The PDK used here is ASAP7 with modified .lib files: the timing, capacitance and power values were changed, while the .lef, .gds and wire RC files are unchanged. All results below are for the modified .lib, and differ from what the original PDK gives.

[src/rtl/jpeg_frame_assembler.sv]
`default_nettype none
// ============================================================================
// Module      : jpeg_frame_assembler
// Description : Frames a JPEG stream: JFIF header (with live quant tables
//               spliced in), FIFO-buffered entropy bytes, then the EOI marker.
// Revision    : 1.0 - initial release
// ============================================================================
module jpeg_frame_assembler #(
    parameter int HEADER_LEN     = 328,
    parameter int QT_OFFSET      = 25,
    parameter int QT_COUNT       = 1,
    parameter int HDR_ADDR_WIDTH = 9,
    parameter int FIFO_DEPTH     = 16
) (
    input  logic                      clock,
    input  logic                      reset,
    input  logic                      frame_start,
    input  logic                      frame_end,
    input  logic                      in_valid,
    input  logic [7:0]                in_data,
    output logic [HDR_ADDR_WIDTH-1:0] hdr_raddr,
    output logic                      hdr_ren,
    input  logic [7:0]                hdr_dout,
    output logic [6:0]                qt_raddr,
    output logic                      qt_ren,
    input  logic [7:0]                qt_dout,
    output logic                      out_valid,
    output logic [7:0]                out_data,
    output logic                      out_last,
    input  logic                      out_ready,
    output logic                      busy,
    output logic                      overflow
);

    localparam int c_H_W   = $clog2(HEADER_LEN + 1);
    localparam int c_PTR_W = $clog2(FIFO_DEPTH);

    localparam logic [c_H_W-1:0] c_QT_LO  = c_H_W'(QT_OFFSET);
    localparam logic [c_H_W-1:0] c_QT_HI  = c_H_W'(QT_OFFSET + 64 * QT_COUNT);
    localparam logic [c_H_W-1:0] c_H_LAST = c_H_W'(HEADER_LEN - 1);

    typedef enum logic [2:0] {
        ST_IDLE        = 3'd0,
        ST_HDR_FETCH   = 3'd1,
        ST_HDR_PRESENT = 3'd2,
        ST_BODY        = 3'd3,
        ST_EOI_FF      = 3'd4,
        ST_EOI_D9      = 3'd5
    } state_t;

    state_t             r_state;
    state_t             w_next;

    logic [c_H_W-1:0]   r_h;
    logic               r_sel_qt;
    logic               r_hdr_fresh;
    logic [7:0]         r_hdr_byte;
    logic               r_pending;
    logic               r_overflow;

    logic [7:0]         r_mem [FIFO_DEPTH];
    logic [c_PTR_W:0]   r_wptr;
    logic [c_PTR_W:0]   r_rptr;

    logic               w_empty;
    logic               w_full;
    logic               w_active;
    logic               w_push;
    logic               w_drop;
    logic               w_pop;
    logic               w_start;
    logic               w_hdr_adv;
    logic               w_in_qt;
    logic [7:0]         w_hdr_sel;

    assign w_empty   = (r_wptr == r_rptr);
    assign w_full    = (r_wptr[c_PTR_W] != r_rptr[c_PTR_W]) &&
                       (r_wptr[c_PTR_W-1:0] == r_rptr[c_PTR_W-1:0]);
    assign w_active  = (r_state != ST_IDLE);
    // A pop in the same cycle frees the slot, so a push into a full FIFO still lands.
    assign w_push    = in_valid && w_active && (!w_full || w_pop);
    assign w_drop    = in_valid && w_active && w_full && !w_pop;
    assign w_in_qt   = (r_h >= c_QT_LO) && (r_h < c_QT_HI);
    assign w_hdr_sel = r_sel_qt ? qt_dout : hdr_dout;

    assign busy     = w_active;
    assign overflow = r_overflow;

    always_ff @(posedge clock or posedge reset) begin
        if (reset) begin
            r_state <= ST_IDLE;
        end else begin
            r_state <= w_next;
        end
    end

    always_comb begin
        w_next    = r_state;
        hdr_ren   = 1'b0;
        hdr_raddr = '0;
        qt_ren    = 1'b0;
        qt_raddr  = '0;
        out_valid = 1'b0;
        out_data  = 8'h00;
        out_last  = 1'b0;
        w_pop     = 1'b0;
        w_start   = 1'b0;
        w_hdr_adv = 1'b0;
        case (r_state)
            ST_IDLE: begin
                if (frame_start) begin
                    w_start = 1'b1;
                    w_next  = ST_HDR_FETCH;
                end
            end
            ST_HDR_FETCH: begin
                if (w_in_qt) begin
                    qt_ren   = 1'b1;
                    qt_raddr = 7'(r_h - c_QT_LO);
                end else begin
                    hdr_ren   = 1'b1;
                    hdr_raddr = HDR_ADDR_WIDTH'(r_h);
                end
                w_next = ST_HDR_PRESENT;
            end
            ST_HDR_PRESENT: begin
                // EBR output is only guaranteed in the first cycle; later cycles use the captured copy.
                out_valid = 1'b1;
                out_data  = r_hdr_fresh ? w_hdr_sel : r_hdr_byte;
                if (out_ready) begin
                    w_hdr_adv = 1'b1;
                    w_next    = (r_h == c_H_LAST) ? ST_BODY : ST_HDR_FETCH;
                end
            end
            ST_BODY: begin
                if (!w_empty) begin
                    out_valid = 1'b1;
                    out_data  = r_mem[r_rptr[c_PTR_W-1:0]];
                    w_pop     = out_ready;
                end else if (r_pending) begin
                    w_next = ST_EOI_FF;
                end
            end
            ST_EOI_FF: begin
                out_valid = 1'b1;
                out_data  = 8'hFF;
                if (out_ready) begin
                    w_next = ST_EOI_D9;
                end
            end
            ST_EOI_D9: begin
                out_valid = 1'b1;
                out_data  = 8'hD9;
                out_last  = 1'b1;
                if (out_ready) begin
                    w_next = ST_IDLE;
                end
            end
            default: begin
                w_next = ST_IDLE;
            end
        endcase
    end

    always_ff @(posedge clock or posedge reset) begin
        if (reset) begin
            r_h         <= '0;
            r_sel_qt    <= 1'b0;
            r_hdr_fresh <= 1'b0;
            r_hdr_byte  <= 8'h00;
        end else begin
            if (w_start) begin
                r_h <= '0;
            end else if (w_hdr_adv) begin
                r_h <= r_h + 1'b1;
            end
            r_hdr_fresh <= (r_state == ST_HDR_FETCH);
            if (r_state == ST_HDR_FETCH) begin
                r_sel_qt <= w_in_qt;
            end
            if ((r_state == ST_HDR_PRESENT) && r_hdr_fresh) begin
                r_hdr_byte <= w_hdr_sel;
            end
        end
    end

    always_ff @(posedge clock or posedge reset) begin
        if (reset) begin
            r_pending <= 1'b0;
        end else if (w_start) begin
            r_pending <= 1'b0;
        end else if ((r_state == ST_EOI_D9) && out_ready) begin
            r_pending <= 1'b0;
        end else if (frame_end && w_active) begin
            r_pending <= 1'b1;
        end
    end

    always_ff @(posedge clock or posedge reset) begin
        if (reset) begin
            r_overflow <= 1'b0;
        end else if (w_start) begin
            r_overflow <= 1'b0;
        end else if (w_drop) begin
            r_overflow <= 1'b1;
        end
    end

    always_ff @(posedge clock or posedge reset) begin
        if (reset) begin
            r_wptr <= '0;
            r_rptr <= '0;
        end else if (w_start) begin
            r_wptr <= '0;
            r_rptr <= '0;
        end else begin
            if (w_push) begin
                r_wptr <= r_wptr + 1'b1;
            end
            if (w_pop) begin
                r_rptr <= r_rptr + 1'b1;
            end
        end
    end

    always_ff @(posedge clock) begin
        if (w_push) begin
            r_mem[r_wptr[c_PTR_W-1:0]] <= in_data;
        end
    end

endmodule
`default_nettype wire

[config.mk]
export PLATFORM = asap7
export DESIGN_NAME = jpeg_frame_assembler
export DESIGN_NICKNAME = d
export VERILOG_FILES = /design/src/rtl/jpeg_frame_assembler.sv
export SDC_FILE = /design/constraint.sdc
export NUM_CORES = 1
export LEC_CHECK = 0
export BC_NLDM_LIB_FILES = /design/modified/asap7sc7p5t_AO_RVT_FF_nldm_211120.lib /design/modified/asap7sc7p5t_INVBUF_RVT_FF_nldm_220122.lib /design/modified/asap7sc7p5t_OA_RVT_FF_nldm_211120.lib /design/modified/asap7sc7p5t_SIMPLE_RVT_FF_nldm_211120.lib /design/modified/asap7sc7p5t_SEQ_RVT_FF_nldm_220123.lib
export BUFFER_PORTS_ARGS = -buffer_cell BUFx2_ASAP7_75t_R
export CAP_MARGIN = 0
export CORE_ASPECT_RATIO = 0.5
export CORE_MARGIN = 1.5
export CORE_UTILIZATION = 50
export CORNER = BC
export CTS_BUF_LIST = BUFx8_ASAP7_75t_R
export CTS_CLUSTER_DIAMETER = 15
export DETAILED_ROUTE_END_ITERATION = 6
export PLACE_DENSITY = 0.81
export SYNTH_ARGS = -nofsm -noshare
export SYNTH_HDL_FRONTEND = slang
export SYNTH_SLANG_ARGS = --single-unit
[constraint.sdc]
# times in ps, capacitances in fF
create_clock -name clock -period 340 [get_ports clock]
set_clock_uncertainty 20 [all_clocks]
set_input_delay 17 -clock clock [delete_from_list [all_inputs] [get_ports clock]]
set_output_delay 17 -clock clock [all_outputs]
set_load 1 [all_outputs]
[asap7_excerpts/config.mk]
# From asap7/config.mk (excerpt)
# A value set with ?= is a default, which the design's own settings replace.
export DONT_USE_CELLS          = *x1p*_ASAP7* *xp*_ASAP7*
export DONT_USE_CELLS          += SDF* ICG*
export IO_PLACER_H             ?= M4
export IO_PLACER_V             ?= M5
export MIN_ROUTING_LAYER       ?= M2
export MIN_CLK_ROUTING_LAYER   ?= M4
export MAX_ROUTING_LAYER       ?= M7
[asap7_excerpts/tech.lef]
# From asap7/lef/asap7_tech_1x_201209.lef (excerpt)
LAYER M1
  TYPE ROUTING ;
  DIRECTION VERTICAL ;
  PITCH 0.036 ;
  WIDTH 0.018 ;
END M1
LAYER M2
  TYPE ROUTING ;
  DIRECTION HORIZONTAL ;
  WIDTH 0.018 ;
  PITCH 0.045 0.036 ;
END M2
LAYER M3
  TYPE ROUTING ;
  DIRECTION VERTICAL ;
  PITCH 0.036 ;
  WIDTH 0.018 ;
END M3
LAYER M4
  TYPE ROUTING ;
  DIRECTION HORIZONTAL ;
  PITCH 0.048 ;
  WIDTH 0.024 ;
END M4
LAYER M5
  TYPE ROUTING ;
  DIRECTION VERTICAL ;
  PITCH 0.048 ;
  WIDTH 0.024 ;
END M5
LAYER M6
  TYPE ROUTING ;
  DIRECTION HORIZONTAL ;
  PITCH 0.064 ;
  WIDTH 0.032 ;
END M6
LAYER M7
  TYPE ROUTING ;
  DIRECTION VERTICAL ;
  PITCH 0.064 ;
  WIDTH 0.032 ;
  TYPE ROUTING ;
  DIRECTION VERTICAL ;
END M7
# From asap7/lef/asap7sc7p5t_28_R_1x_220121a.lef (excerpt)
SITE asap7sc7p5t
  CLASS CORE ;
  SIZE 0.054 BY 0.270 ;
END asap7sc7p5t
[asap7_excerpts/setRC.tcl]
# From asap7/setRC.tcl (excerpt)
# Resistance in kohm and capacitance in fF, per um of wire. Final timing uses extracted values instead.
set_layer_rc -layer M2 -resistance 4.62311E-02 -capacitance 1.84542E-01
set_layer_rc -layer M3 -resistance 3.63251E-02 -capacitance 1.53955E-01
set_layer_rc -layer M4 -resistance 2.03083E-02 -capacitance 1.89434E-01
set_layer_rc -layer M5 -resistance 1.93005E-02 -capacitance 1.71593E-01
set_layer_rc -layer M6 -resistance 1.18619E-02 -capacitance 1.76146E-01
set_layer_rc -layer M7 -resistance 1.25311E-02 -capacitance 1.47030E-01
set_wire_rc -signal -resistance 3.23151E-02 -capacitance 1.73323E-01
set_wire_rc -clock -resistance 5.13971E-02 -capacitance 1.44549E-01
[asap7_excerpts/modified/cells.lib]
/* Modified .lib (not the original ASAP7 values) */
/* Excerpt of the modified library that the flow read. Cells: for some kinds of gate, the type with
   the most total area after synthesis (run 1). Some cells of the worst setup path after layout (run
   1) are included. Delay tables are given for some arcs of that path, cut to the rows and columns
   near its slews and loads. Of an arc's conditions, only those that set its delay on the path are
   kept. The other tables are samples, cut to their first index points. Units and nominal
   conditions, the same in each file, are given once. Everything else is left out. */
/* /design/modified/asap7sc7p5t_AO_RVT_FF_nldm_211120.lib (modified) */
library (asap7sc7p5t_AO_RVT_FF_nldm_211120) {
  delay_model : table_lookup;
  capacitive_load_unit (1,ff);
  leakage_power_unit : "1pW";
  time_unit : "1ps";
  voltage_unit : "1V";
  nom_voltage : 0.77;
  lu_table_template (delay_template_7x7_x1) {
    variable_1 : input_net_transition;
    variable_2 : total_output_net_capacitance;
  }
  power_lut_template (power_template_7x7_x1) {
    variable_1 : input_transition_time;
    variable_2 : total_output_net_capacitance;
  }
  cell (AO21x1_ASAP7_75t_R) {
    area : 0.08748;
    leakage_power () {
      value : 109.9;
    }
    pin (Y) {
      direction : output;
      function : "(A1 * A2) + (B)";
      max_capacitance : 46.08;
      internal_power () {
        related_pin : "B";
        when : "(!A1 * !A2)";
        rise_power (power_template_7x7_x1) {
          index_1 ("5, 10, 20");
          index_2 ("0.72, 1.44, 2.88");
          values ( \
            "0.0710009, 0.0743411, 0.0772378", \
            "0.0675917, 0.0703403, 0.0733385", \
            "0.0655956, 0.0680871, 0.0712534" \
          );
        }
      }
    }
    pin (A1) {
      direction : input;
      capacitance : 0.80601;
      rise_capacitance : 0.80601;
      fall_capacitance : 0.795076;
    }
    pin (A2) {
      direction : input;
      capacitance : 0.824425;
      rise_capacitance : 0.824425;
      fall_capacitance : 0.824201;
    }
    pin (B) {
      direction : input;
      capacitance : 0.824802;
      rise_capacitance : 0.814863;
      fall_capacitance : 0.824802;
    }
  }
  cell (AO221x1_ASAP7_75t_R) {
    area : 0.1458;
    pin (Y) {
      direction : output;
      function : "(A1 * A2) + (B1 * B2) + (C)";
      max_capacitance : 46.08;
      timing () {
        related_pin : "A2";
        timing_sense : positive_unate;
        timing_type : combinational;
        when : "(A1 * B1 * !B2 * !C)";
        cell_fall (delay_template_7x7_x1) {
          index_1 ("5, 10");
          index_2 ("0.72, 1.44");
          values ( \
            "16.6637, 18.6848", \
            "17.4882, 19.521" \
          );
        }
      }
      timing () {
        related_pin : "B1";
        timing_sense : positive_unate;
        timing_type : combinational;
        when : "(A1 * !A2 * B2 * !C)";
        cell_rise (delay_template_7x7_x1) {
          index_1 ("10, 20");
          index_2 ("0.72, 1.44, 2.88");
          values ( \
            "14.4501, 16.5017, 20.0141", \
            "16.6677, 18.7131, 22.2245" \
          );
        }
      }
    }
    pin (A1) {
      direction : input;
      capacitance : 0.681717;
      rise_capacitance : 0.671944;
      fall_capacitance : 0.681717;
    }
    pin (A2) {
      direction : input;
      capacitance : 0.637276;
      rise_capacitance : 0.633578;
      fall_capacitance : 0.637276;
    }
    pin (B1) {
      direction : input;
      capacitance : 0.741566;
      rise_capacitance : 0.741547;
      fall_capacitance : 0.741566;
    }
    pin (B2) {
      direction : input;
      capacitance : 0.698862;
      rise_capacitance : 0.698862;
      fall_capacitance : 0.692264;
    }
    pin (C) {
      direction : input;
      capacitance : 0.694736;
      rise_capacitance : 0.684694;
      fall_capacitance : 0.694736;
    }
  }
}
/* /design/modified/asap7sc7p5t_INVBUF_RVT_FF_nldm_220122.lib (modified) */
library (asap7sc7p5t_INVBUF_RVT_FF_nldm_211120) {
  lu_table_template (delay_template_7x7_x1) {
    variable_1 : input_net_transition;
    variable_2 : total_output_net_capacitance;
  }
  cell (BUFx2_ASAP7_75t_R) {
    area : 0.0729;
    leakage_power () {
      value : 110.463;
    }
    pin (Y) {
      direction : output;
      function : "A";
      max_capacitance : 92.16;
      timing () {
        related_pin : "A";
        timing_sense : positive_unate;
        timing_type : combinational;
        cell_rise (delay_template_7x7_x1) {
          index_1 ("5, 10");
          index_2 ("1.44, 2.88");
          values ( \
            "9.88141, 11.6623", \
            "11.0687, 12.8451" \
          );
        }
      }
    }
    pin (A) {
      direction : input;
      capacitance : 0.744384;
      rise_capacitance : 0.744384;
      fall_capacitance : 0.743951;
    }
  }
  cell (BUFx6f_ASAP7_75t_R) {
    area : 0.1458;
    pin (Y) {
      direction : output;
      function : "A";
      max_capacitance : 184.32;
      timing () {
        related_pin : "A";
        timing_sense : positive_unate;
        timing_type : combinational;
        cell_fall (delay_template_7x7_x1) {
          index_1 ("40, 80");
          index_2 ("46.08, 92.16");
          values ( \
            "30.5542, 44.5899", \
            "35.7631, 49.8356" \
          );
        }
      }
    }
    pin (A) {
      direction : input;
      capacitance : 1.71978;
      rise_capacitance : 1.71978;
      fall_capacitance : 1.71521;
    }
  }
  cell (INVx1_ASAP7_75t_R) {
    area : 0.04374;
    leakage_power () {
      value : 53.4906;
    }
    pin (Y) {
      direction : output;
      function : "!A";
      max_capacitance : 46.08;
      timing () {
        related_pin : "A";
        timing_sense : negative_unate;
        timing_type : combinational;
        cell_rise (delay_template_7x7_x1) {
          index_1 ("5, 10, 20");
          index_2 ("0.72, 1.44, 2.88");
          values ( \
            "4.01549, 5.54232, 8.53211", \
            "5.15819, 6.84248, 9.8188", \
            "6.77535, 9.01259, 12.538" \
          );
        }
      }
    }
    pin (A) {
      direction : input;
      capacitance : 0.834134;
      rise_capacitance : 0.834087;
      fall_capacitance : 0.834134;
    }
  }
}
/* /design/modified/asap7sc7p5t_OA_RVT_FF_nldm_211120.lib (modified) */
library (asap7sc7p5t_OA_RVT_FF_nldm_211120) {
  lu_table_template (delay_template_7x7_x1) {
    variable_1 : input_net_transition;
    variable_2 : total_output_net_capacitance;
  }
  cell (OA21x2_ASAP7_75t_R) {
    area : 0.10206;
    leakage_power () {
      value : 129.048;
    }
    pin (Y) {
      direction : output;
      function : "(A1 * B) + (A2 * B)";
      max_capacitance : 92.16;
    }
    pin (A1) {
      direction : input;
      capacitance : 0.624541;
      rise_capacitance : 0.616221;
      fall_capacitance : 0.624541;
    }
    pin (A2) {
      direction : input;
      capacitance : 0.654975;
      rise_capacitance : 0.654975;
      fall_capacitance : 0.654905;
    }
    pin (B) {
      direction : input;
      capacitance : 0.642684;
      rise_capacitance : 0.642684;
      fall_capacitance : 0.635545;
    }
  }
  cell (OAI21x1_ASAP7_75t_R) {
    area : 0.11664;
    pin (Y) {
      direction : output;
      function : "(!A1 * !A2) + (!B)";
      max_capacitance : 46.08;
      timing () {
        related_pin : "B";
        timing_sense : negative_unate;
        timing_type : combinational;
        when : "(!A1 * A2)";
        cell_rise (delay_template_7x7_x1) {
          index_1 ("5, 10, 20, 40");
          index_2 ("0.72, 1.44, 2.88");
          values ( \
            "3.43163, 4.21355, 5.7555", \
            "4.38547, 5.3789, 7.02389", \
            "5.707, 7.05823, 9.20748", \
            "7.50088, 9.33835, 12.27" \
          );
        }
      }
    }
    pin (A1) {
      direction : input;
      capacitance : 1.2516;
      rise_capacitance : 1.2516;
      fall_capacitance : 1.23717;
    }
    pin (A2) {
      direction : input;
      capacitance : 1.08971;
      rise_capacitance : 1.08839;
      fall_capacitance : 1.08971;
    }
    pin (B) {
      direction : input;
      capacitance : 1.39268;
      rise_capacitance : 1.39205;
      fall_capacitance : 1.39268;
    }
  }
}
/* /design/modified/asap7sc7p5t_SIMPLE_RVT_FF_nldm_211120.lib (modified) */
library (asap7sc7p5t_SIMPLE_RVT_FF_nldm_250407) {
  lu_table_template (delay_template_7x7) {
    variable_1 : input_net_transition;
    variable_2 : total_output_net_capacitance;
  }
  power_lut_template (power_template_7x7) {
    variable_1 : input_transition_time;
    variable_2 : total_output_net_capacitance;
  }
  cell (AND2x2_ASAP7_75t_R) {
    area : 0.08748;
    cell_leakage_power : 125.204;
    leakage_power () {
      value : 125.204;
    }
    pin (Y) {
      direction : output;
      function : "(A * B)";
      max_capacitance : 92.16;
      timing () {
        related_pin : "B";
        timing_sense : positive_unate;
        timing_type : combinational;
        cell_fall (delay_template_7x7) {
          index_1 ("160, 320");
          index_2 ("1.44, 2.88");
          values ( \
            "33.7132, 36.1252", \
            "45.7821, 48.4548" \
          );
        }
      }
    }
    pin (A) {
      direction : input;
      capacitance : 0.684288;
      rise_capacitance : 0.684288;
      fall_capacitance : 0.670626;
    }
    pin (B) {
      direction : input;
      capacitance : 0.698183;
      rise_capacitance : 0.697128;
      fall_capacitance : 0.698183;
    }
  }
  cell (NAND2x1_ASAP7_75t_R) {
    area : 0.08748;
    cell_leakage_power : 68.6414;
    leakage_power () {
      value : 68.6414;
    }
    pin (Y) {
      direction : output;
      function : "(!A) + (!B)";
      max_capacitance : 46.08;
      timing () {
        related_pin : "A";
        timing_sense : negative_unate;
        timing_type : combinational;
        cell_rise (delay_template_7x7) {
          index_1 ("5, 10");
          index_2 ("0.72, 1.44");
          values ( \
            "7.36719, 9.26934", \
            "8.92428, 10.8378" \
          );
        }
      }
    }
    pin (A) {
      direction : input;
      capacitance : 1.38109;
      rise_capacitance : 1.38109;
      fall_capacitance : 1.338;
    }
    pin (B) {
      direction : input;
      capacitance : 1.3831;
      rise_capacitance : 1.38104;
      fall_capacitance : 1.3831;
    }
  }
  cell (NOR2x1_ASAP7_75t_R) {
    area : 0.08748;
    cell_leakage_power : 61.4697;
    leakage_power () {
      value : 61.4697;
    }
    pin (Y) {
      direction : output;
      function : "(!A * !B)";
      max_capacitance : 46.08;
      timing () {
        related_pin : "A";
        timing_sense : negative_unate;
        timing_type : combinational;
        cell_rise (delay_template_7x7) {
          index_1 ("5, 10");
          index_2 ("0.72, 1.44");
          values ( \
            "5.35426, 6.84497", \
            "6.316, 7.85429" \
          );
        }
      }
      internal_power () {
        related_pin : "B";
        rise_power (power_template_7x7) {
          index_1 ("5, 10");
          index_2 ("0.72, 1.44, 2.88");
          values ( \
            "0.553638, 0.566433, 0.576723", \
            "0.539413, 0.550023, 0.564006" \
          );
        }
      }
    }
    pin (A) {
      direction : input;
      capacitance : 1.05676;
      rise_capacitance : 1.02117;
      fall_capacitance : 1.05676;
    }
    pin (B) {
      direction : input;
      capacitance : 1.07106;
      rise_capacitance : 1.07106;
      fall_capacitance : 1.06916;
    }
  }
  cell (OR3x1_ASAP7_75t_R) {
    area : 0.08748;
    cell_leakage_power : 144.157;
    leakage_power () {
      value : 144.157;
    }
    pin (Y) {
      direction : output;
      function : "(A) + (B) + (C)";
      max_capacitance : 46.08;
      timing () {
        related_pin : "A";
        timing_sense : positive_unate;
        timing_type : combinational;
        cell_rise (delay_template_7x7) {
          index_1 ("5, 10, 20");
          index_2 ("0.72, 1.44, 2.88");
          values ( \
            "6.69031, 8.08429, 10.6971", \
            "7.63277, 9.02852, 11.6463", \
            "8.92011, 10.336, 12.9896" \
          );
        }
      }
    }
    pin (A) {
      direction : input;
      capacitance : 0.627547;
      rise_capacitance : 0.627547;
      fall_capacitance : 0.626368;
    }
    pin (B) {
      direction : input;
      capacitance : 0.58866;
      rise_capacitance : 0.577402;
      fall_capacitance : 0.58866;
    }
    pin (C) {
      direction : input;
      capacitance : 0.620417;
      rise_capacitance : 0.607836;
      fall_capacitance : 0.620417;
    }
  }
  cell (TIEHIx1_ASAP7_75t_R) {
    area : 0.04374;
    cell_leakage_power : 1.1243;
    leakage_power () {
      value : 1.1243;
    }
    pin (H) {
      direction : output;
      function : "1";
    }
  }
  cell (XOR2x2_ASAP7_75t_R) {
    area : 0.16038;
    cell_leakage_power : 263.392;
    leakage_power () {
      value : 263.392;
    }
    pin (Y) {
      direction : output;
      function : "(A * !B) + (!A * B)";
      max_capacitance : 92.16;
      timing () {
        related_pin : "A";
        timing_sense : non_unate;
        timing_type : combinational;
        cell_rise (delay_template_7x7) {
          index_1 ("5, 10");
          index_2 ("1.44, 2.88");
          values ( \
            "15.2561, 16.9635", \
            "16.2252, 17.9353" \
          );
        }
      }
    }
    pin (A) {
      direction : input;
      capacitance : 1.00578;
      rise_capacitance : 0.927906;
      fall_capacitance : 1.00578;
    }
    pin (B) {
      direction : input;
      capacitance : 1.09256;
      rise_capacitance : 1.09256;
      fall_capacitance : 1.08595;
    }
  }
}
/* /design/modified/asap7sc7p5t_SEQ_RVT_FF_nldm_220123.lib (modified) */
library (asap7sc7p5t_SEQ_RVT_FF_nldm_220123) {
  lu_table_template (delay_template_7x7) {
    variable_1 : input_net_transition;
    variable_2 : total_output_net_capacitance;
  }
  power_lut_template (passive_power_template_7x1) {
    variable_1 : input_transition_time;
  }
  cell (DFFASRHQNx1_ASAP7_75t_R) {
    area : 0.37908;
    pin (QN) {
      direction : output;
      function : "IQN";
      max_capacitance : 46.08;
      timing () {
        related_pin : "CLK";
        timing_sense : non_unate;
        timing_type : rising_edge;
        cell_fall (delay_template_7x7) {
          index_1 ("10, 20");
          index_2 ("5.76, 11.52");
          values ( \
            "53.8702, 68.3179", \
            "56.4789, 70.9241" \
          );
        }
      }
    }
    pin (CLK) {
      direction : input;
      capacitance : 0.558499;
      rise_capacitance : 0.558499;
      fall_capacitance : 0.558283;
    }
    pin (D) {
      direction : input;
      capacitance : 0.692006;
      rise_capacitance : 0.692006;
      fall_capacitance : 0.688767;
    }
    pin (RESETN) {
      direction : input;
      capacitance : 0.891229;
      rise_capacitance : 0.891229;
      fall_capacitance : 0.888336;
    }
    pin (SETN) {
      direction : input;
      capacitance : 1.29255;
      rise_capacitance : 1.28994;
      fall_capacitance : 1.29255;
    }
    ff (IQN,IQNN) {
      clear : "!SETN";
      clocked_on : "CLK";
      next_state : "!D";
      preset : "!RESETN";
    }
  }
  cell (DFFHQNx1_ASAP7_75t_R) {
    area : 0.2916;
    leakage_power () {
      value : 180.838;
    }
    pin (QN) {
      direction : output;
      function : "IQN";
      max_capacitance : 46.08;
    }
    pin (CLK) {
      direction : input;
      capacitance : 0.579431;
      rise_capacitance : 0.574368;
      fall_capacitance : 0.579431;
      internal_power () {
        when : "(!D * !QN)";
        fall_power (passive_power_template_7x1) {
          index_1 ("5, 10");
          values ( \
            "0.408765, 0.405466" \
          );
        }
      }
    }
    pin (D) {
      direction : input;
      capacitance : 0.689698;
      rise_capacitance : 0.689698;
      fall_capacitance : 0.687374;
    }
    ff (IQN,IQNN) {
      clocked_on : "CLK";
      next_state : "!D";
    }
  }
}
(results with the modified .lib)
# The excerpt's cells in the synthesized netlist (run 1)

Cells by type:

| cell type        | count | area (µm²) |
|---|---|---|
| DFFHQNx1         | 128   | 37.325 |
| AO21x1           | 186   | 16.271 |
| DFFASRHQNx1      | 34    | 12.889 |
| NOR2x1           | 135   | 11.810 |
| AND2x2           | 73    | 6.386 |
| OA21x2           | 52    | 5.307 |
| NAND2x1          | 53    | 4.636 |
| BUFx2            | 61    | 4.447 |
| AO221x1          | 16    | 2.333 |
| INVx1            | 39    | 1.706 |
| XOR2x2           | 10    | 1.604 |
| OAI21x1          | 12    | 1.400 |
| OR3x1            | 12    | 1.050 |
| BUFx6f           | 3     | 0.437 |
| TIEHIx1          | 1     | 0.044 |
| other types (22) | 117   | 13.239 |
| all cells        | 932   | 120.883 |

# Cell delays on the worst setup path of the routed design (run 1)

With extracted wires. A load is pins plus wire; the timer also models wire resistance, so a delay can differ from the table's value at that load.

Kind: reg2out
Launch clock arrival: 39.1 ps

Arcs:

| cell type   | timing arc | edges      | wire delay to the input (ps) | input slew (ps) | fanout | load capacitance (fF) | cell delay (ps) |
|---|---|---|---|---|---|---|---|
| DFFASRHQNx1 | CLK->QN    | rise->fall | 0.0                          | 12.0            | 5      | 6.45                  | 55.8 |
| BUFx6f      | A->Y       | fall->fall | 0.6                          | 42.1            | 75     | 71.35                 | 20.1 |
| AND2x2      | B->Y       | fall->fall | 53.8                         | 170.2           | 1      | 0.98                  | 33.7 |
| AO21x1      | B->Y       | fall->fall | 0.1                          | 9.1             | 1      | 0.84                  | 12.8 |
| AO221x1     | A2->Y      | fall->fall | 0.1                          | 6.3             | 1      | 1.34                  | 18.5 |
| AO21x1      | B->Y       | fall->fall | 0.2                          | 10.3            | 1      | 2.19                  | 15.9 |
| OAI21x1     | B->Y       | fall->rise | 0.4                          | 11.6            | 1      | 1.16                  | 5.2 |
| AO221x1     | B1->Y      | rise->rise | 0.2                          | 10.0            | 1      | 1.01                  | 15.3 |
| BUFx2       | A->Y       | rise->rise | 0.1                          | 9.2             | 1      | 1.69                  | 11.0 |

Data arrival time: 283.2 ps
Required time: 303.0 ps
Setup slack: 19.8 ps

(results with the modified .lib)
==> flow_summary.toml, run 1 <==
[timing]
drv_slew = 0
period_minus_slack_ps = 320
rsz0062_at_grt = "no"
finalHoldViolCount = 16
tns_ps = 0
fin_hold_ws_ps = -2.32
maxSlewHeadroom_pct = 40.3
max_freq_mhz = 3120
finalSetupViolCount = 0
fin_crit_sh_pct = 94.2
worstMarginPinSlew_ps = 191

[clock_tree]
cts_setup_buffers = 0
cts.sinks = 162
insertion_delay_ps = 39
cts_buffer_depth = 2
holdBufCountCts = 62
path_clk_slew_ps = 12
htreeDepth = 4
cts-root-buf = "BUFx8"
cts_inserted_buffers = 17
tritoncts = "done"
cts-resized-gates = 0

[cells_and_area]
antennaDiodeCount = 0
area_growth_pct = 10.3
layout_common_cells = "AO21x1, NOR2x1, DFFHQNx1"
nets = 1068
drive_gt1_share_pct = 32.9
finalNonFillerCells = 1131
layout_commonest_cell = "AO21x1"

[logic_synthesis]
yosysTopAreaCell = "DFFHQNx1"
synth_area_leaders = "DFFHQNx1, AO21x1, DFFASRHQNx1"
yosysSeqAreaShare_pct = 41.5
syn-instance-count = 932
syn_area_sq_um = 121
ys_types = 37
synth_top_area_share_pct = 30.9
ys_ff_latch = 162
yosysWarnings = 1
syn_area_per_cell_sq_um = 0.130

[worst_setup_path]
path_class = "reg -> out"
reg2reg_depth = 6
endpoint_kind = "primary output"
cp-start-kind = "flop"
cp.required_ps = 303
crit_arrival_ps = 283
worst-path-max-fanout = 75
reg2reg_slack_ps = 46
r2r_end = "r_mem[6][1]$_DFFE_PP_"
r2r_start = "r_state[0]$_DFFE_PP0P_"

[global_route]
grt_max_degree = 76
grt_pass1_wl_mm = 3.92
track_usage_pct = 8.65
grt-ovfl-total = 0
grt_pass1_vias = 7688

[place]
port_buffers = 58
hpwl_mm = 1.65
placed_cells = 1036
globalplace.congestion = 0.565

[floorplan]
start_util_pct = 51.1
core_sq_um = 237
num_rows = 40
die_area_sq_um = 350
ios = 60
die_height_um = 14.0
die_w_um = 25.0

[power]
leakage_nw = 105
power.density_nw_per_um2 = 22400
finalPower_mw = 2.99
max-vdd-ir-drop_mv = 11.6

[route]
drcViolationCount = 0
wl_mm = 2.48
wire_per_inst_um = 2.19
drt-initial-drc-count = 174
antenna_left = 0
vias_per_cell = 7.56
vias = 8545
first_pass_iters = 4

[status]
status = "complete, but fails checks"
violations = "hold timing"

[job]
drv_cap = 0

[worst_hold_path]
holdCritPathClass = "in -> async"
[area by class of cell]
cell class | instances | area, sq um
Sequential cell | 162 | 50.2
Inverter | 40 | 1.78
Clock inverter | 14 | 1.81
Tap cell | 80 | 2.33
Multi-Input combinational cell | 651 | 62.7
Fill cell | 1135 | 103
Tie cell | 35 | 1.53
Clock buffer | 18 | 3.15
Timing Repair Buffer | 131 | 9.87
[critical path, stage by stage, from the launching register on]
cell and delay [ps]:
DFFASRHQNx1 56, BUFx6f 20, AND2x2 34, AO21x1 13, AO221x1 19, AO21x1 16
OAI21x1 5, AO221x1 15, BUFx2 11
[state kept, by name (all words and copies together) (netlist names)]
signal and flops:
overflow 1, r_h 9, r_hdr_byte 8, r_hdr_fresh 1, r_mem 128, r_pending 1, r_rptr 5, r_sel_qt 1
r_state 3, r_wptr 5
[cell usage after synthesis]
cell type and n:
XOR2x2 10, OR3x1 12, OA31x2 1, AND4x1 8
OA21x2 52, AOI21x1 4, AO21x1 186, AO22x1 1
OAI22x1 1, AND3x2 1, NOR2x1 135, AND3x1 26
DFFHQNx1 128, AOI22x1 5, OR2x2 7, NAND3x2 2
AO21x2 2, AND2x2 73, XNOR2x2 9, OR5x1 1
AND5x2 1, TIEHIx1 1, NAND2x1 53, AO221x1 16
OA211x2 24, DFFASRHQNx1 34, INVx1 39, TIELOx1 1
OR4x1 6, BUFx6f 3, BUFx2 61, OAI21x1 12
INVx3 1, AO32x1 1, BUFx3 10, BUFx4f 3
AND5x1 2
[report_power, final]
part	total (mW)	leakage, nW	switching (mW)	internal (mW)
Clock	0.571	5.27	0.348	0.223
Combinational	1.49	74.0	0.736	0.753
Sequential	0.929	25.4	0.279	0.649
[cells by family (layout without fill, tap and decap cells)]
group,count (synthesis),in the layout,synth area share (%)
other,2,35,0.0724
xor gates and xnor gates,19,19,2.52
AOI/OAI and AO/OA,305,305,24.9
and+or+nand+nor,327,327,24.4
DFF,162,162,41.5
buffers and inverters,117,203,6.53
[per-stage QoR]
step	instance area, sq um	setup slack (ps)	hold WS [ps]	util, %
finish	133	19.8	-2.32	56.3
global route	133	27.6	0.258	56.3
CTS	133	40.3	0.406	56.3
detailed placement	124	52.8	7.89	52.3
global placement	124	57.1	7.89	52.3
floorplan	122	113	-3.67	-
[layer usage]
layer	vias to the layer above	global-route usage, %	routed length [um]
M1	3315	-	-
M2	4597	20.3	929
M3	564	17.6	1190
M4	67	2.59	299
M5	2	1.67	51
M6	0	0	0
M7	-	0	0
[how the worst max path moves through the flow]
stage,slack [ps],start,cells after the start,end
floorplan,113,r_state[1]$_DFFE_PP0P_,7,r_mem[0][5]$_DFFE_PP_
global placement,57,r_state[0]$_DFFE_PP0P_,6,r_mem[2][0]$_DFFE_PP_
detailed placement,53,r_state[0]$_DFFE_PP0P_,6,r_mem[2][0]$_DFFE_PP_
CTS,40,r_rptr[0]$_DFFE_PP0P_,8,out_data[0]
global route,28,r_rptr[0]$_DFFE_PP0P_,8,out_data[3]
finish,20,r_rptr[0]$_DFFE_PP0P_,8,out_data[3]
(Power assumes the default switching activity.)
==> inputs of run 2 (changes only) <==
Settings changed: CORE_ASPECT_RATIO 0.5 to not set, CORE_UTILIZATION 50 to 55, PLACE_DENSITY 0.81 to 0.86.
(results with the modified .lib)
==> run 2 against run 1 <==
  * The flow now finishes without violations
  * Sequential power fell by 2%
  * Sequential share of layout area fell by 0.12 points
  * Non-clock buffer count fell by 2
  * Die area fell by 9.1%
  * Register-to-register slack barely moved
  * Critical path type unchanged
  * Critical endpoint is now out_data[0]
==> flow_summary.toml, run 2 (synthesis gave the netlist of run 1 again) <==
[status]
status = "completed"

[floorplan]
core_sq_um = 216
die_w_um = 17.8
die_height_um = 17.8
start_util_pct = 56.0
ios = 60
die_area_sq_um = 318
num_rows = 54

[timing]
tns_ps = 0
period_minus_slack_ps = 303
finalSetupViolCount = 0
maxSlewHeadroom_pct = 42.1
finalHoldViolCount = 0
worstMarginPinSlew_ps = 185
max_freq_mhz = 3300
drv_slew = 0
fin_crit_sh_pct = 89.1
rsz0062_at_grt = "no"

[power]
seqPwrFrac_pct = 30.6
combPwrFrac_pct = 50.7
sw_frac_of_total_pct = 45.9
p_int_mw = 1.62
finalPower_mw = 2.99
power_switching_mw = 1.37
clockPowerShare_pct = 18.7
max-vdd-ir-drop_mv = 8.87
power.density_nw_per_um2 = 22300
leakage_nw = 104

[worst_setup_path]
timing.critical_path.mode_cell = "AO21x1"
crit_arrival_ps = 266
cp-start-kind = "flop"
endpoint_kind = "primary output"
reg2reg_slack_ps = 45
r2r_start = "r_state[0]$_DFFE_PP0P_"
slowest_delay_ps = 49
r2r_end = "r_mem[12][1]$_DFFE_PP_"
crit_path_end = "out_data[0]"
worst-path-max-fanout = 42
slowest_stage = "DFFASRHQNx1"
crit_path_cell_trace = "BUFx6f, INVx1, BUFx3, AO21x1, AOI22x1, OA211x2, AO21x1, AO221x1, BUFx2"
crit_start = "r_rptr[0]$_DFFE_PP0P_"
path_class = "reg -> out"
cp.required_ps = 303
reg2reg_depth = 6

[route]
drcViolationCount = 0
vias = 8560
wl_mm = 2.47
m4RoutedLength_um = 295
drt-initial-drc-count = 169
antenna_left = 0
wire_per_inst_um = 2.13
vias_per_cell = 7.40
wl_m2_um = 935
wl_m3_mm = 1.20
first_pass_iters = 4

[global_route]
grt_pass1_wl_mm = 3.90
grt_pass1_vias = 7663
grt_max_degree = 43
grt-ovfl-total = 0
track_usage_pct = 9.29

[clock_tree]
insertion_delay_ps = 40
htreeDepth = 4
holdBufCountCts = 61
cts_setup_buffers = 0
cts.sinks = 162
cts-resized-gates = 0
cts_inserted_buffers = 17
cts-root-buf = "BUFx8"
cts_buffer_depth = 2
path_clk_slew_ps = 13
tritoncts = "done"

[job]
drv_cap = 0

[cells_and_area]
area_growth_pct = 10.7
layout_commonest_cell = "AO21x1"
nets = 1066
drive_gt1_share_pct = 32.7
layout_common_cells = "AO21x1, NOR2x1, DFFHQNx1"
largest_reg_flops = 128
antennaDiodeCount = 0

[place]
port_buffers = 58
globalplace.congestion = 0.574
hpwl_mm = 1.61

[worst_hold_path]
holdCritPathClass = "in -> reg"
## run 2: final cells by class
cell class,instances,area (sq um)
Clock inverter,15,1.87
Inverter,40,1.78
Sequential cell,162,50.2
Multi-Input combinational cell,651,62.7
Timing Repair Buffer,129,9.59
Clock buffer,17,2.97
Tie cell,35,1.53
Tap cell,108,3.15
Fill cell,1054,81.9
## run 2: power groups by stage
| stage | clock network, mW | registers (mW) | logic (mW) |
|---|---|---|---|
| 4_1_cts | 0.561 | 0.912 | 1.50 |
| 5_1_grt | 0.582 | 0.929 | 1.58 |
| 6_report | 0.561 | 0.914 | 1.52 |
| 2_1_floorplan | 0 | 0.855 | 1.36 |
| 3_5_place_dp | 0 | 0.921 | 1.45 |
| 3_3_place_gp | 0 | 0.919 | 1.43 |
## run 2: worst min path at each step
stage | from | end | slack (ps) | depth (start not counted)
detailed placement | frame_end | r_pending$_DFFE_PP0P_ | 9 | 3
global route | in_data[6] | r_mem[7][6]$_DFFE_PP_ | 0.3 | 4
global placement | frame_end | r_pending$_DFFE_PP0P_ | 8 | 3
floorplan | frame_end | r_pending$_DFFE_PP0P_ | -4 | 2
CTS | in_data[0] | r_mem[15][0]$_DFFE_PP_ | 0.1 | 4
finish | in_data[5] | r_mem[14][5]$_DFFE_PP_ | 0.8 | 4
## run 2: per-stage QoR
stage | hold WS [ps] | utilization (%) | setup WS (ps) | area (sq um) | cells
final | 0.808 | 62.0 | 37.1 | 134 | 1157
after global routing | 0.289 | 62.0 | 36.4 | 134 | 1157
after CTS | 0.124 | 62.0 | 49.8 | 134 | 1156
after detailed placement | 8.87 | 57.7 | 49.1 | 124 | 1063
after global placement | 8.16 | 57.7 | 54.6 | 124 | 1063
after floorplan | -3.67 | - | 113 | 122 | 965
## run 2: critical path: cells and delay by family, from the launching register on
family / cells / cell delay, ps
DFF: 1 / 49
AOI/OAI and AO/OA: 5 / 80
buffers and inverters: 4 / 66
## run 2: metal layers
metal,part of all wire (%),up-vias,GRT usage [%]
M1,-,3312,-
M5,1.3,0,1.61
M2,38,4621,22.8
M7,0,-,0
M6,0,0,0
M4,12,29,2.12
M3,49,598,18.6
==> inputs of run 3 (changes only) <==
Settings changed: CORE_UTILIZATION 55 to 41, PLACE_DENSITY 0.86 to 0.71.
(results with the modified .lib)
==> run 3 against run 2 <==
  * Global-route usage is 1.9 points lower
  * Largest cell class unchanged
  * Wire length grew 1.6%
  * Sequential share of layout area down 0.37 points
  * Highest routed layer unchanged
  * Non-clock buffer count is 9 higher
  * Cell count grew 2.3%
  * Core utilization fell by 16 points
  * Sequential power is essentially flat
  * Sequential cell count is the same
==> flow_summary.toml, run 3 (synthesis gave the netlist of run 1 again) <==
[cells_and_area]
drive_gt1_share_pct = 33.4
antennaDiodeCount = 0
area_growth_pct = 11.8
regArea_sq_um = 50.2
layout_commonest_cell = "AO21x1"
fillers = 1412
final_util_pct = 46.4
layout_common_cells = "AO21x1, NOR2x1, DFFHQNx1"
nets = 1075
largest_reg_flops = 128
finalNonFillerCells = 1184
multiInputGateArea_sq_um = 62.7

[clock_tree]
cts_setup_buffers = 0
cts-resized-gates = 0
htreeDepth = 4
tritoncts = "done"
cts-root-buf = "BUFx8"
cts_buffer_depth = 2
holdBufCountCts = 67
insertion_delay_ps = 40
path_clk_slew_ps = 14
cts.sinks = 162
cts_inserted_buffers = 17

[worst_hold_path]
holdPathStages = 4
holdCritPathClass = "in -> reg"

[route]
first_pass_iters = 4
antenna_left = 0
vias = 8489
drcViolationCount = 0
wl_mm = 2.51
wire_per_inst_um = 2.12
vias_per_cell = 7.17
drt-initial-drc-count = 161

[floorplan]
start_util_pct = 41.5
ios = 60
die_w_um = 20.2
core_sq_um = 291
num_rows = 63
die_area_sq_um = 407
die_height_um = 20.2

[timing]
worstMarginPinSlew_ps = 192
rsz0062_at_grt = "no"
max_freq_mhz = 3260
drv_slew = 0
tns_ps = 0
finalHoldViolCount = 0
fin_ws_ps = 33.4
fin_crit_sh_pct = 90.2
maxSlewHeadroom_pct = 40.1
finalSetupViolCount = 0
period_minus_slack_ps = 307

[place]
hpwl_mm = 1.64
placed_cells = 1084
globalplace.congestion = 0.564
port_buffers = 58
dp_slack_ps = 52.3

[status]
status = "completed"

[worst_setup_path]
crit_arrival_ps = 324
cp-start-kind = "flop"
endpoint_kind = "flop"
reg2reg_depth = 7
cp.required_ps = 357
path_class = "reg -> reg"
worst-path-max-fanout = 23

[power]
power_switching_mw = 1.37
p_int_mw = 1.63
max-vdd-ir-drop_mv = 6.62
finalPower_mw = 3.00
clockPowerShare_pct = 19.1
power.density_nw_per_um2 = 22200
seqPwrFrac_pct = 30.5
leakage_nw = 105
sw_frac_of_total_pct = 45.7
combPwrFrac_pct = 50.4

[global_route]
grt_max_degree = 66
track_usage_pct = 7.42
grt_pass1_vias = 7655
grt_pass1_wl_mm = 3.93
grt-ovfl-total = 0

[job]
drv_cap = 0
## run 3: cell count changes in the layout (fill, tap and decap cells not counted), sizes merged
cell  change
BUF      +10
INV       -1
## run 3: critical path, stage by stage (launching register included)
cell         delay [ps]
DFFASRHQNx1          70
INVx1                31
AND4x1               26
OA31x2               38
AND3x1               60
NOR2x1               13
AO21x1               14
BUFx2                10
## run 3: stage by stage
| stage | instance area (sq um) | hold slack, ps |
|---|---|---|
| 6_report | 135 | 1.20 |
| 5_1_grt | 135 | 0.408 |
| 4_1_cts | 135 | 0.539 |
| 3_5_place_dp | 125 | 7.97 |
| 3_3_place_gp | 125 | 8.17 |
| 2_1_floorplan | 122 | -3.67 |
## run 3: layer usage
metal	track usage, %	up-vias	wire, um
M1	-	3329	-
M2	18.6	4637	1050
M3	14.1	489	1150
M4	1.99	34	264
M5	1.51	0	36
M6	0	0	0
M7	0	-	0
## run 3: area by class of cell
class                      instances  share of cell area [%]
multi-input combinational        651                    46.4
sequential                       162                    37.2
timing repair buffer             138                    7.62
tap                              126                    2.72
clock buffer                      18                    2.33
clock inverter                    14                    1.34
inverter                          40                    1.32
tie                               35                    1.13
## run 3: worst paths after layout
| kind | from | end | slack (ps) |
|---|---|---|---|
| worst max-delay path | r_state[0]$_DFFE_PP0P_ | r_mem[14][5]$_DFFE_PP_ | 33 |
| worst min register to register | r_mem[15][1]$_DFFE_PP_ | r_mem[15][1]$_DFFE_PP_ | 21 |
| worst max register to register | r_state[0]$_DFFE_PP0P_ | r_mem[14][5]$_DFFE_PP_ | 33 |
| max in group asynchronous | reset | r_wptr[4]$_DFFE_PP0P_ | 264 |
| worst min-delay path | in_data[6] | r_mem[13][6]$_DFFE_PP_ | 1 |
| min in group asynchronous | reset | r_sel_qt$_DFFE_PP0P_ | 2 |
## run 3: power by group through the flow
stage          logic (mW)  clock network (mW)  registers (mW)
4_1_cts              1.51               0.577           0.913
3_5_place_dp         1.45                   0           0.923
2_1_floorplan        1.36                   0           0.855
3_3_place_gp         1.44                   0           0.922
5_1_grt              1.58               0.599           0.929
6_report             1.51               0.573           0.913
